## src/rtl/instr_fetch_buffer.sv

```systemverilog
// Purpose  : fetch stage between a 1-cycle synchronous instruction ROM and decode; owns the fetch PC,
//            buffers returning words with their byte address, redirects and flushes on a jump load.
// Latency  : address issued in cycle N -> word on rom_rdata_i in N+1 -> instr_valid_o in N+2.
// Backpres.: head held stable while instr_valid_o & !instr_ready_i; issue stalls once the FIFO slots
//            plus the in-flight word reach FIFO_DEPTH.
//
// Ports:
//   clk_i, rstn_i          clock (rising edge), asynchronous active-low reset
//   jmp_addr_ld_i/_addr_i  redirect fetch to {jmp_addr_i[31:2],2'b00}; flushes queued and in-flight words
//   rom_addr_o/rom_rdata_i byte address to the ROM, word returned one cycle later
//   instr_o/instr_addr_o   instruction at FIFO head and its byte address
//   instr_valid_o/_ready_i valid/ready handshake towards decode

module instr_fetch_buffer #(
    parameter logic [31:0] BOOT_ADDR  = 32'h0000_0000,
    parameter int          FIFO_DEPTH = 2
) (
    input  logic        clk_i,
    input  logic        rstn_i,
    input  logic        jmp_addr_ld_i,
    input  logic [31:0] jmp_addr_i,
    output logic [31:0] rom_addr_o,
    input  logic [31:0] rom_rdata_i,
    output logic [31:0] instr_o,
    output logic [31:0] instr_addr_o,
    output logic        instr_valid_o,
    input  logic        instr_ready_i
);

    localparam int PW = $clog2(FIFO_DEPTH);
    localparam int CW = PW + 1;
    localparam logic [CW:0] DEPTH_V = (CW + 1)'(FIFO_DEPTH);

    // Fetch state
    logic [31:0] fetch_pc_q;
    logic        inflight_q;
    logic [31:0] inflight_addr_q;

    // Instruction FIFO
    logic [31:0]   fifo_instr_q [FIFO_DEPTH];
    logic [31:0]   fifo_addr_q  [FIFO_DEPTH];
    logic [PW-1:0] rd_ptr_q;
    logic [PW-1:0] wr_ptr_q;
    logic [CW-1:0] count_q;

    logic          pop;
    logic          push;
    logic          issue;
    logic [CW:0]   credits_used;
    logic [31:0]   jmp_target;

    assign jmp_target    = {jmp_addr_i[31:2], 2'b00};
    assign instr_valid_o = (count_q != '0);
    assign pop           = instr_valid_o & instr_ready_i;

    // Outputs read zero whenever nothing is buffered, so a flushed or
    // freshly reset buffer never exposes an old word.
    assign instr_o      = instr_valid_o ? fifo_instr_q[rd_ptr_q] : 32'h0;
    assign instr_addr_o = instr_valid_o ? fifo_addr_q[rd_ptr_q]  : 32'h0;

    // Redirect target goes straight to the ROM in the jump cycle so the
    // new stream starts without an extra bubble.
    assign rom_addr_o = jmp_addr_ld_i ? jmp_target : fetch_pc_q;

    // Slots committed for the next cycle: what stays in the FIFO after this
    // cycle's pop plus the word already on its way back from the ROM.
    // pop implies count_q > 0, so the subtraction never underflows.
    always_comb begin
        credits_used = {1'b0, count_q}
                     - {{CW{1'b0}}, pop}
                     + {{CW{1'b0}}, inflight_q};
    end

    // A jump empties everything, so the full depth is available to the target.
    assign issue = jmp_addr_ld_i | (credits_used < DEPTH_V);

    // The ROM word of an in-flight request belongs to the old stream when a
    // jump is loaded in the same cycle, so it is dropped.
    assign push = inflight_q & ~jmp_addr_ld_i;

    // Fetch PC and in-flight tracking
    always_ff @(posedge clk_i or negedge rstn_i) begin
        if (!rstn_i) begin
            fetch_pc_q      <= BOOT_ADDR;
            inflight_q      <= 1'b0;
            inflight_addr_q <= 32'h0;
        end else begin
            inflight_q <= issue;
            if (issue) begin
                inflight_addr_q <= rom_addr_o;
                fetch_pc_q      <= rom_addr_o + 32'd4;
            end else if (jmp_addr_ld_i) begin
                fetch_pc_q      <= jmp_target;
            end
        end
    end

    // FIFO pointers and occupancy
    always_ff @(posedge clk_i or negedge rstn_i) begin
        if (!rstn_i) begin
            rd_ptr_q <= '0;
            wr_ptr_q <= '0;
            count_q  <= '0;
        end else if (jmp_addr_ld_i) begin
            rd_ptr_q <= '0;
            wr_ptr_q <= '0;
            count_q  <= '0;
        end else begin
            if (pop) begin
                rd_ptr_q <= rd_ptr_q + PW'(1);
            end
            if (push) begin
                wr_ptr_q <= wr_ptr_q + PW'(1);
            end
            case ({push, pop})
                2'b10:   count_q <= count_q + CW'(1);
                2'b01:   count_q <= count_q - CW'(1);
                default: count_q <= count_q;
            endcase
        end
    end

    // FIFO storage; a push into a full FIFO only happens together with a
    // pop, in which case wr_ptr_q equals rd_ptr_q and the head is replaced
    // exactly as it leaves.
    always_ff @(posedge clk_i or negedge rstn_i) begin
        if (!rstn_i) begin
            for (int i = 0; i < FIFO_DEPTH; i++) begin
                fifo_instr_q[i] <= 32'h0;
                fifo_addr_q[i]  <= 32'h0;
            end
        end else if (push) begin
            fifo_instr_q[wr_ptr_q] <= rom_rdata_i;
            fifo_addr_q[wr_ptr_q]  <= inflight_addr_q;
        end
    end

endmodule

```

## config.mk

```make
export PLATFORM = ihp-sg13g2
export DESIGN_NAME = instr_fetch_buffer
export DESIGN_NICKNAME = d
export VERILOG_FILES = /design/src/rtl/instr_fetch_buffer.sv
export SDC_FILE = /design/constraint.sdc
export NUM_CORES = 1
export LEC_CHECK = 0
export BUFFER_PORTS_ARGS = -buffer_cell sg13g2_buf_2
export CELL_PAD_IN_SITES_DETAIL_PLACEMENT = 0
export CELL_PAD_IN_SITES_GLOBAL_PLACEMENT = 1
export CORE_ASPECT_RATIO = 0.6
export CORE_MARGIN = 20
export CORE_UTILIZATION = 42
export DETAILED_ROUTE_END_ITERATION = 12
export HOLD_SLACK_MARGIN = 0.02
export PLACE_DENSITY_LB_ADDON = 0.05
export SYNTH_ARGS = -nofsm -noshare
export SYNTH_HDL_FRONTEND = slang
export SYNTH_SLANG_ARGS = --single-unit
```

## constraint.sdc

```tcl
create_clock -name clk_i -period 1.47 [get_ports clk_i]
set_clock_uncertainty 0.05 [all_clocks]
set_input_delay 0.294 -clock clk_i [delete_from_list [all_inputs] [get_ports clk_i]]
set_output_delay 0.294 -clock clk_i [all_outputs]
set_load 0.05 [all_outputs]
```

# Word level (Yosys, flattened, before mapping)

Cells that the tools add are included.

Bits in registers: 197
Latch bits: 0
RAM bits: 0
ROM bits: 0
Output and inout port bits: 97
Memories: 0

$add $sub $neg: 7
$mul: 0
Divide/modulo/power cells: 0
Order comparisons: 4
Equal/unequal tests: 2
Shift operators: 0
Muxes and demuxes: 20
Bitwise gates (word level): 6
Reductions and logical operators: 5

Operator list:

| cell                  | number |
|---|---|
| $mux 32               | 11 |
| $bwmux 64             | 2 |
| $add 32x3->32 const B | 1 |
| $demux 32 s1          | 1 |
| $reduce_bool 2->1     | 3 |
| $ge 2x2->1 const B    | 2 |
| $mux 1                | 4 |
| $not 1->2             | 2 |
| $pmux 2 s2            | 1 |
| $add 3x1->3           | 1 |
| $lt 3x2->1 const B    | 1 |
| $reduce_bool 3->1     | 1 |
| $sub 2x1->3           | 1 |
| $add 1x1->1 const B   | 2 |
| $add 2x1->2 const B   | 1 |
| $and 1x1->1           | 2 |
| $eq 2x1->1 const B    | 1 |
| $eq 2x2->1 const B    | 1 |
| $lt 2x1->1 const B    | 1 |
| $mux 2                | 1 |
| $sub 2x1->2 const B   | 1 |
| $logic_and 1x1->1     | 1 |
| $not 1->1             | 1 |
| $or 1x1->1            | 1 |

# Depth between registers and ports, before layout

Gate-level depths: netlist (run 1).

Depth in word-level cells: 7
Mapped depth: 9
Gate-level depth less buffers: 5

# Least setup slack after synthesis (run 1)

No wires, ideal clock.

Kind: in2reg
Start point: input jmp_addr_ld_i
End point: register fetch_pc_q[30]
Data arrival time: 1.456 ns
Data required time: 1.290 ns
Path slack: -0.166 ns
Cell stages on the path: 7
Path buffers: 2
Cells stage by stage: buf_8 > buf_8 > mux2_1 > nand3_1 > or4_1 > nor4_2 > xor2_1

Word-level cells in the longest chain between the ends: 3
Elaborated cells between the ends (all ways): 4
Classes of those cells: add/sub (1); mux (2); bitwise (1)

Ends and longest elaborated chain:

| item                     | line | source |
|---|---|---|
| start: declaration       | 20   | `input logic jmp_addr_ld_i,` |
| $mux 32                  | n/a  |  |
| named net rom_addr_o[25] | 22   | `output logic [31:0] rom_addr_o,` |
| $add 32x3->32            | 91   | `fetch_pc_q <= rom_addr_o + 32'd4;` |
| $mux 32                  | 89   | `if (issue) begin` |
| end signal: assignment   | 91   |  |
| end signal: assignment   | 93   | `fetch_pc_q <= jmp_target;` |
| end: declaration         | 35   | `logic [31:0] fetch_pc_q;` |

The timed path passes the listed nets, and every way through them passes these cells.
A chain may end at the register's enable or synchronous reset.

# Worst setup path in the final report (run 1)

Start point: register rd_ptr_q
End point: output instr_addr_o[2]

Word-level cells in the longest chain between the ends: 5

Ends and longest elaborated chain:

| item                                        | line | source |
|---|---|---|
| start: declaration                          | 42   | `logic [PW-1:0] rd_ptr_q;` |
| start signal: assignment                    | 110  | `rd_ptr_q <= rd_ptr_q + PW'(1);` |
| $not 1->2 (not written as such)             | 59   | `assign instr_addr_o = instr_valid_o ? fifo_addr_q[rd_ptr_q] : 32'h0;` |
| $mux 32 (not written as such) (3 in series) | 59   |  |
| $mux 32                                     | 59   |  |
| end: declaration                            | 25   | `output logic [31:0] instr_addr_o,` |

No other way between the ends. The select of a mux whose other input is x is not followed.

==> results of run 1 <==
## report_power, final
part / internal (mW) / total, mW / switching (mW)
sequential: 9.27 / 9.86 / 0.591
clock: 3.24 / 4.86 / 1.61
combinational: 2.59 / 4.89 / 2.31
total: 15.1 / 19.6 / 4.51
## through the flow
step	TNS, ns	utilization (%)	area (um^2)	power [mW]	setup WS [ns]
finish	-0.672	59.2	23200	19.6	-0.0511
global route	-6.20	59.2	23200	20.3	-0.138
CTS	-2.83	58.4	22900	19.6	-0.0839
detailed placement	-3.71	50.2	19700	13.8	-0.201
global placement	-3.30	50.2	19600	13.6	-0.175
floorplan	-0.424	-	17000	12.4	-0.0798
## state kept, by name (all words and copies together) (netlist names)
register,flops
inflight_q,1
rd_ptr_q,1
wr_ptr_q,1
fifo_instr_q,64
count_q,2
fifo_addr_q,64
fetch_pc_q,32
inflight_addr_q,32
## cell usage after synthesis (5+ instances only)
master      n  share of area, %
nand3_1    12              0.64
a21oi_1    80               4.3
nand4_1    10              0.64
inv_1       9              0.29
xnor2_1    17               1.5
nor2b_1     8              0.43
buf_1      36               1.5
and2_1      9              0.48
dfrbpq_1  197                57
and4_1      6              0.52
nor2_1     13              0.56
a21o_1      5              0.38
o21ai_1     5              0.27
nand2b_1   67               3.6
xor2_1     12               1.0
nand2_1    74               3.2
buf_2      25               1.3
mux2_1    179                19
nor4_2      6              0.77
## metal layers
layer   vias to the layer above  global-route usage [%]  part of all wire (%)
Metal5                        -                       0                     0
Metal4                        0                       0                  0.82
Metal3                       68                    13.8                    45
Metal2                     3083                    19.7                    55
Metal1                     3580                       -                     -
## cells by family after synthesis
logic type | synth area share [%]
muxes | 19.3
buffers and inverters | 3.99
and+or+nand+nor | 12.0
AOI/OAI and AO/OA | 5.03
xor gates and xnor gates | 2.49
DFF | 57.1
## worst register-to-register path, stage by stage (launching register included)
cell      delay, ns
dfrbpq_1       0.22
o21ai_1        0.16
a21o_2         0.16
nand4_1        0.15
buf_4          0.16
buf_8          0.09
nor4_2         0.14
xor2_1         0.13
## worst max-delay path by stage
stage | startpoint | end | slack (ns) | depth (start not counted)
4_1_cts | rd_ptr_q$_DFFE_PN0P_ | instr_addr_o[22] | -0.08 | 6
5_1_grt | rd_ptr_q$_DFFE_PN0P_ | instr_o[12] | -0.14 | 6
3_5_place_dp | jmp_addr_ld_i | fetch_pc_q[21]$_DFF_PN0_ | -0.20 | 9
6_report | rd_ptr_q$_DFFE_PN0P_ | instr_addr_o[2] | -0.05 | 6
3_3_place_gp | jmp_addr_ld_i | fetch_pc_q[22]$_DFF_PN0_ | -0.18 | 9
2_1_floorplan | jmp_addr_ld_i | inflight_addr_q[0]$_DFFE_PN0P_ | -0.08 | 7
## layout make-up
class,count,area (um^2)
Clock buffer,49,1500
Sequential cell,197,9660
Timing Repair Buffer,358,4980
Clock inverter,5,27.2
Fill cell,1938,16000
Inverter,9,50.8
Multi-Input combinational cell,522,6940
## repair_timing
action / in CTS / in global routing
hold buffers: 0 / 0
pin swaps: 33 / 15
endpoints found under the setup margin: 74 / 74
hold endpoints to repair: 0 / 0
gates resized for setup: 248 / 35
cloned: 0 / 0
setup buffers: 6 / 3
==> results by group, run 1 <==
Timing
  • RSZ-0062 raised after global routing: true
  • Fin crit share: 103%
  • Final Max Tran Viols: 0
  • Crit path time final: 1.52 ns
  • Worst-Margin Slew: 0.243 ns
  • Hold Violations, Final: 0
  • Achievable Freq: 0.657 GHz
  • Final Worst Setup Slack: -0.0511 ns
  • Endpoints failing setup: 34
  • WHS: 0.0670 ns
  • Max-fanout violation count: 1
  • Max-slew headroom: 90.3%

Place
  • Final HPWL DP: 28200 um
  • Total placed cells including tap cells: 1079
  • Number of port buffers: 162
  • Routability cong.: 0.516

Critical path
  • Top Family by Delay on Critical Path: buffers and inverters
  • CP required: 1.13 ns
  • Reg2Reg Setup Slack: 0.09 ns
  • Slowest cell on the critical path: dfrbpq_2
  • Worst-path cell chain: buf_8 > buf_16 > buf_16 > nand2b_1 > a21oi_2 > buf_8
  • R2R Path Start: inflight_q$_DFF_PN0_
  • Worst reg2reg endpoint: fetch_pc_q[21]$_DFF_PN0_
  • Critical Path Fanout Max: 8
  • Critical path class: reg2out
  • Max incr delay on CP: 0.21 ns
  • CP endpoint kind: output pin
  • CP Data Arrival Time: 1.18 ns
  • CP Buf/Inv Count: 4
  • FF-to-FF path depth: 7
  • Critical Path Source Type: register

Floorplanning
  • Die area: 58400 um^2
  • CORE AREA: 39100 um^2
  • Core Rows: 40
  • Die H: 195 um
  • # IOs: 165
  • Initial Util: 43.2%
  • N_taps: 0
  • Die width: 299 um

Logic synthesis
  • Sequential share of the synthesized area: 57.1%
  • Prevailing post-synth register cell: dfrbpq_1
  • Avg Cell Area, Syn: 21.2 um^2
  • Mapped Area: 16900 um^2
  • Synth Instances: 796
  • Synthesized net count: 864
  • Synth warn: 1
  • Post-synthesis register bit count: 197
  • Yosys cell types: 31

Pwr
  • Worst VDD drop: 0.0127 V
  • Leakage: 1230 nW
  • Total power per unit cell area: 847 nW/um^2

Global route
  • Overflow after GRT: 0
  • Largest net degree at the start of global routing: 17
  • GRT Total Usage: 8.22%
  • Vias in the first global route: 7538
  • Initial antenna violation count: 0
  • First-pass GRT wire length: 56000 um

Clock tree
  • CTS tree: done
  • CTS Buffer Depth: 3
  • CTS buffer count: 49
  • Clk sink count: 197
  • Clk root buf: buf_8
  • CTS HTree Levels: 5
  • Skew-Pair Late Insertion Delay: 0.38 ns
  • Reg clk slew, reported paths: 0.03 ns

Route
  • Metal2 WL: 20000 um
  • DR iter-0 viols: 280
  • Drt first pass iters: 4
  • Routed wire per std cell: 32.1 um
  • WL Metal4: 301 um
  • Metal3 routed WL: 16300 um
  • DRC viols: 0
  • Post-Route WL: 36600 um
  • Vias/cell: 5.90
  • Via count: 6731
  • Post-route ant nets: 0

Min path
  • Worst hold start: rom_rdata_i[2]
  • Hold Crit Class: in2reg
  • Worst Hold Path Cells: 2
  • Hold Path End: fifo_instr_q[34]$_DFFE_PN0P_

Layout
  • Layout cell share with drive strength beyond 1: 34.0%
  • Antenna diodes: 0
  • Most common cell after layout, fill and taps aside: dfrbpq_1
  • Non-Filler Instances: 1140
  • Syn-to-layout area delta: 37.1%
  • Final nets: 1205
  • Commonest cells after routing, fill and taps aside: 194 x dfrbpq_1, 170 x mux2_1, 127 x buf_8, 121 x buf_2, 107 x buf_1

Flow run
  • Max-cap violations: 0

Outcome
  • Failing checks: max-fanout violations, negative setup slack
  • Status: finished with violations
Power figures use the tool's default switching activity.
==> run 2: changes to the inputs <==
Settings changed: CORE_UTILIZATION 42 to 47.
Clock period 1.47 ns to 1.5 ns, I/O delays scaled along.
==> run 2 against run 1 <==
  * The flow still finishes with violations (max-fanout violations, negative setup slack)
  * Worst setup slack improved by 0.045 ns
  * Clock power decreased by 1%
  * Highest routed layer unchanged
  * Largest power group unchanged
  * Register-to-register slack improved by 0.02 ns
  * Combinational power about the same
  * Clock-buffer cell count unchanged
  * Worst hold slack improved by 0.0086 ns
  * Critical path type unchanged
  * Wire length decreased by 1.9%
==> results by group, run 2 (synthesized netlist as in run 1, its figures left out) <==
Floorplanning
  • Core Rows: 38
  • Initial Util: 48.1%
  • N_taps: 0
  • Die width: 285 um
  • # IOs: 165
  • CORE AREA: 35100 um^2
  • Die H: 187 um
  • Die area: 53200 um^2

Clock tree
  • Clk root buf: buf_8
  • CTS buffer count: 49
  • Skew-Pair Late Insertion Delay: 0.37 ns
  • Clk sink count: 197
  • Reg clk slew, reported paths: 0.03 ns
  • CTS HTree Levels: 5
  • Hold_buf cts: 0
  • CTS Buffer Depth: 3
  • CTS tree: done

Place
  • Routability cong.: 0.515
  • Final HPWL DP: 27600 um
  • Number of port buffers: 162

Timing
  • Endpoints failing setup: 2
  • Crit path time final: 1.51 ns
  • Fin crit share: 100%
  • Max-fanout violation count: 1
  • Worst-Margin Slew: 0.262 ns
  • Final Max Tran Viols: 0
  • RSZ-0062 raised after global routing: true
  • Hold Violations, Final: 0
  • Post-Route Setup TNS: -0.00694 ns
  • Max-slew headroom: 89.6%
  • Achievable Freq: 0.664 GHz
  • Final Worst Setup Slack: -0.00643 ns

Critical path
  • CP required: 1.15 ns
  • Worst-path cell chain: buf_8 > buf_8 > buf_2 > nand2b_1 > a21oi_2 > buf_8
  • CP Buf/Inv Count: 4
  • Critical Path Fanout Max: 7
  • Slowest cell on the critical path: dfrbpq_2
  • FF-to-FF path depth: 8
  • R2R Path Start: count_q[0]$_DFFE_PN0P_
  • CP endpoint kind: output pin
  • Reg2Reg Setup Slack: 0.11 ns
  • Top Family by Delay on Critical Path: buffers and inverters
  • Critical Path Source Type: register
  • Max incr delay on CP: 0.20 ns
  • Critical path class: reg2out
  • Crit-path most repeated cell: buf_8
  • Worst reg2reg endpoint: fetch_pc_q[21]$_DFF_PN0_
  • CP Data Arrival Time: 1.16 ns

Min path
  • Worst Hold Path Cells: 2
  • Hold Path End: fifo_instr_q[10]$_DFFE_PN0P_
  • Hold Crit Class: in2reg
  • Worst hold start: rom_rdata_i[10]

Layout
  • Regs by FF count: fifo_addr_q x64, fifo_instr_q x64
  • Layout cell share with drive strength beyond 1: 34.3%
  • Commonest cells after routing, fill and taps aside: 194 x dfrbpq_1, 174 x mux2_1, 137 x buf_8, 126 x buf_2, 108 x buf_1
  • Final Util: 66.5%
  • Syn-to-layout area delta: 38.2%
  • Fillcell total: 1578
  • Antenna diodes: 0
  • Most common cell after layout, fill and taps aside: dfrbpq_1
  • Final nets: 1213

Global route
  • GRT Total Usage: 9.04%
  • Overflow after GRT: 0
  • First-pass GRT wire length: 56200 um
  • Largest net degree at the start of global routing: 17
  • Initial antenna violation count: 0
  • Vias in the first global route: 7769

Pwr
  • Worst VDD drop: 0.00691 V
  • Total power per unit cell area: 827 nW/um^2
  • Leakage: 977 nW

Route
  • Post-route ant nets: 0
  • Post-Route WL: 35900 um
  • DRC viols: 0
  • Drt first pass iters: 4
  • DR iter-0 viols: 307
  • Via count: 6878
  • Vias/cell: 5.99
  • Routed wire per std cell: 31.3 um

Flow run
  • Max-cap violations: 0

Outcome
  • Failing checks: max-fanout violations, negative setup slack
  • Status: finished with violations
run 2: how the worst max path moves through the flow:
stage,startpoint,endpoint,slack [ns],cells after the start
finish,rd_ptr_q$_DFFE_PN0P_,instr_o[1],-0.006,6
global route,rd_ptr_q$_DFFE_PN0P_,instr_o[5],-0.08,6
CTS,rd_ptr_q$_DFFE_PN0P_,instr_addr_o[31],-0.05,6
detailed placement,jmp_addr_ld_i,fetch_pc_q[21]$_DFF_PN0_,-0.22,9
global placement,jmp_addr_ld_i,fetch_pc_q[21]$_DFF_PN0_,-0.13,9
floorplan,jmp_addr_ld_i,inflight_addr_q[0]$_DFFE_PN0P_,-0.06,7
run 2: what timing repair did:
item,4_1_cts,5_1_grt
resized for setup,230,49
setup buffers,2,9
endpoints found under the hold margin,0,0
endpoints found under the setup margin,67,71
pin swaps,37,10
run 2: report_power, final:
part	internal, mW	total [mW]	switching, mW
Combinational	2.58	4.86	2.29
Clock	3.17	4.79	1.61
Sequential	9.08	9.65	0.570
Total	14.8	19.3	4.47
run 2: metal layers:
metal	up-vias	routed length [um]	GRT usage [%]
Metal1	3611	-	-
Metal2	3199	19700	22.3
Metal3	68	15800	14.7
Metal4	0	313	0.0672
Metal5	-	0	0
run 2: area by class of cell:
class / instances / area (um^2) / area share, %
timing repair buffer: 366 / 5160 / 22.1
multi-input combinational: 522 / 6950 / 29.8
sequential: 197 / 9660 / 41.4
clock inverter: 5 / 27.2 / 0.117
inverter: 9 / 50.8 / 0.218
clock buffer: 49 / 1500 / 6.44
run 2: through the flow:
stage	total power, mW	instances	instance area [um^2]	hold slack, ns	setup slack [ns]
global route	20.0	1148	23300	0.0349	-0.0821
CTS	19.2	1139	22900	0.0413	-0.0459
global placement	13.4	1082	19800	0.244	-0.134
finish	19.3	1148	23300	0.0756	-0.00643
detailed placement	13.5	1083	19800	0.249	-0.219
floorplan	12.1	796	17000	0.241	-0.0559
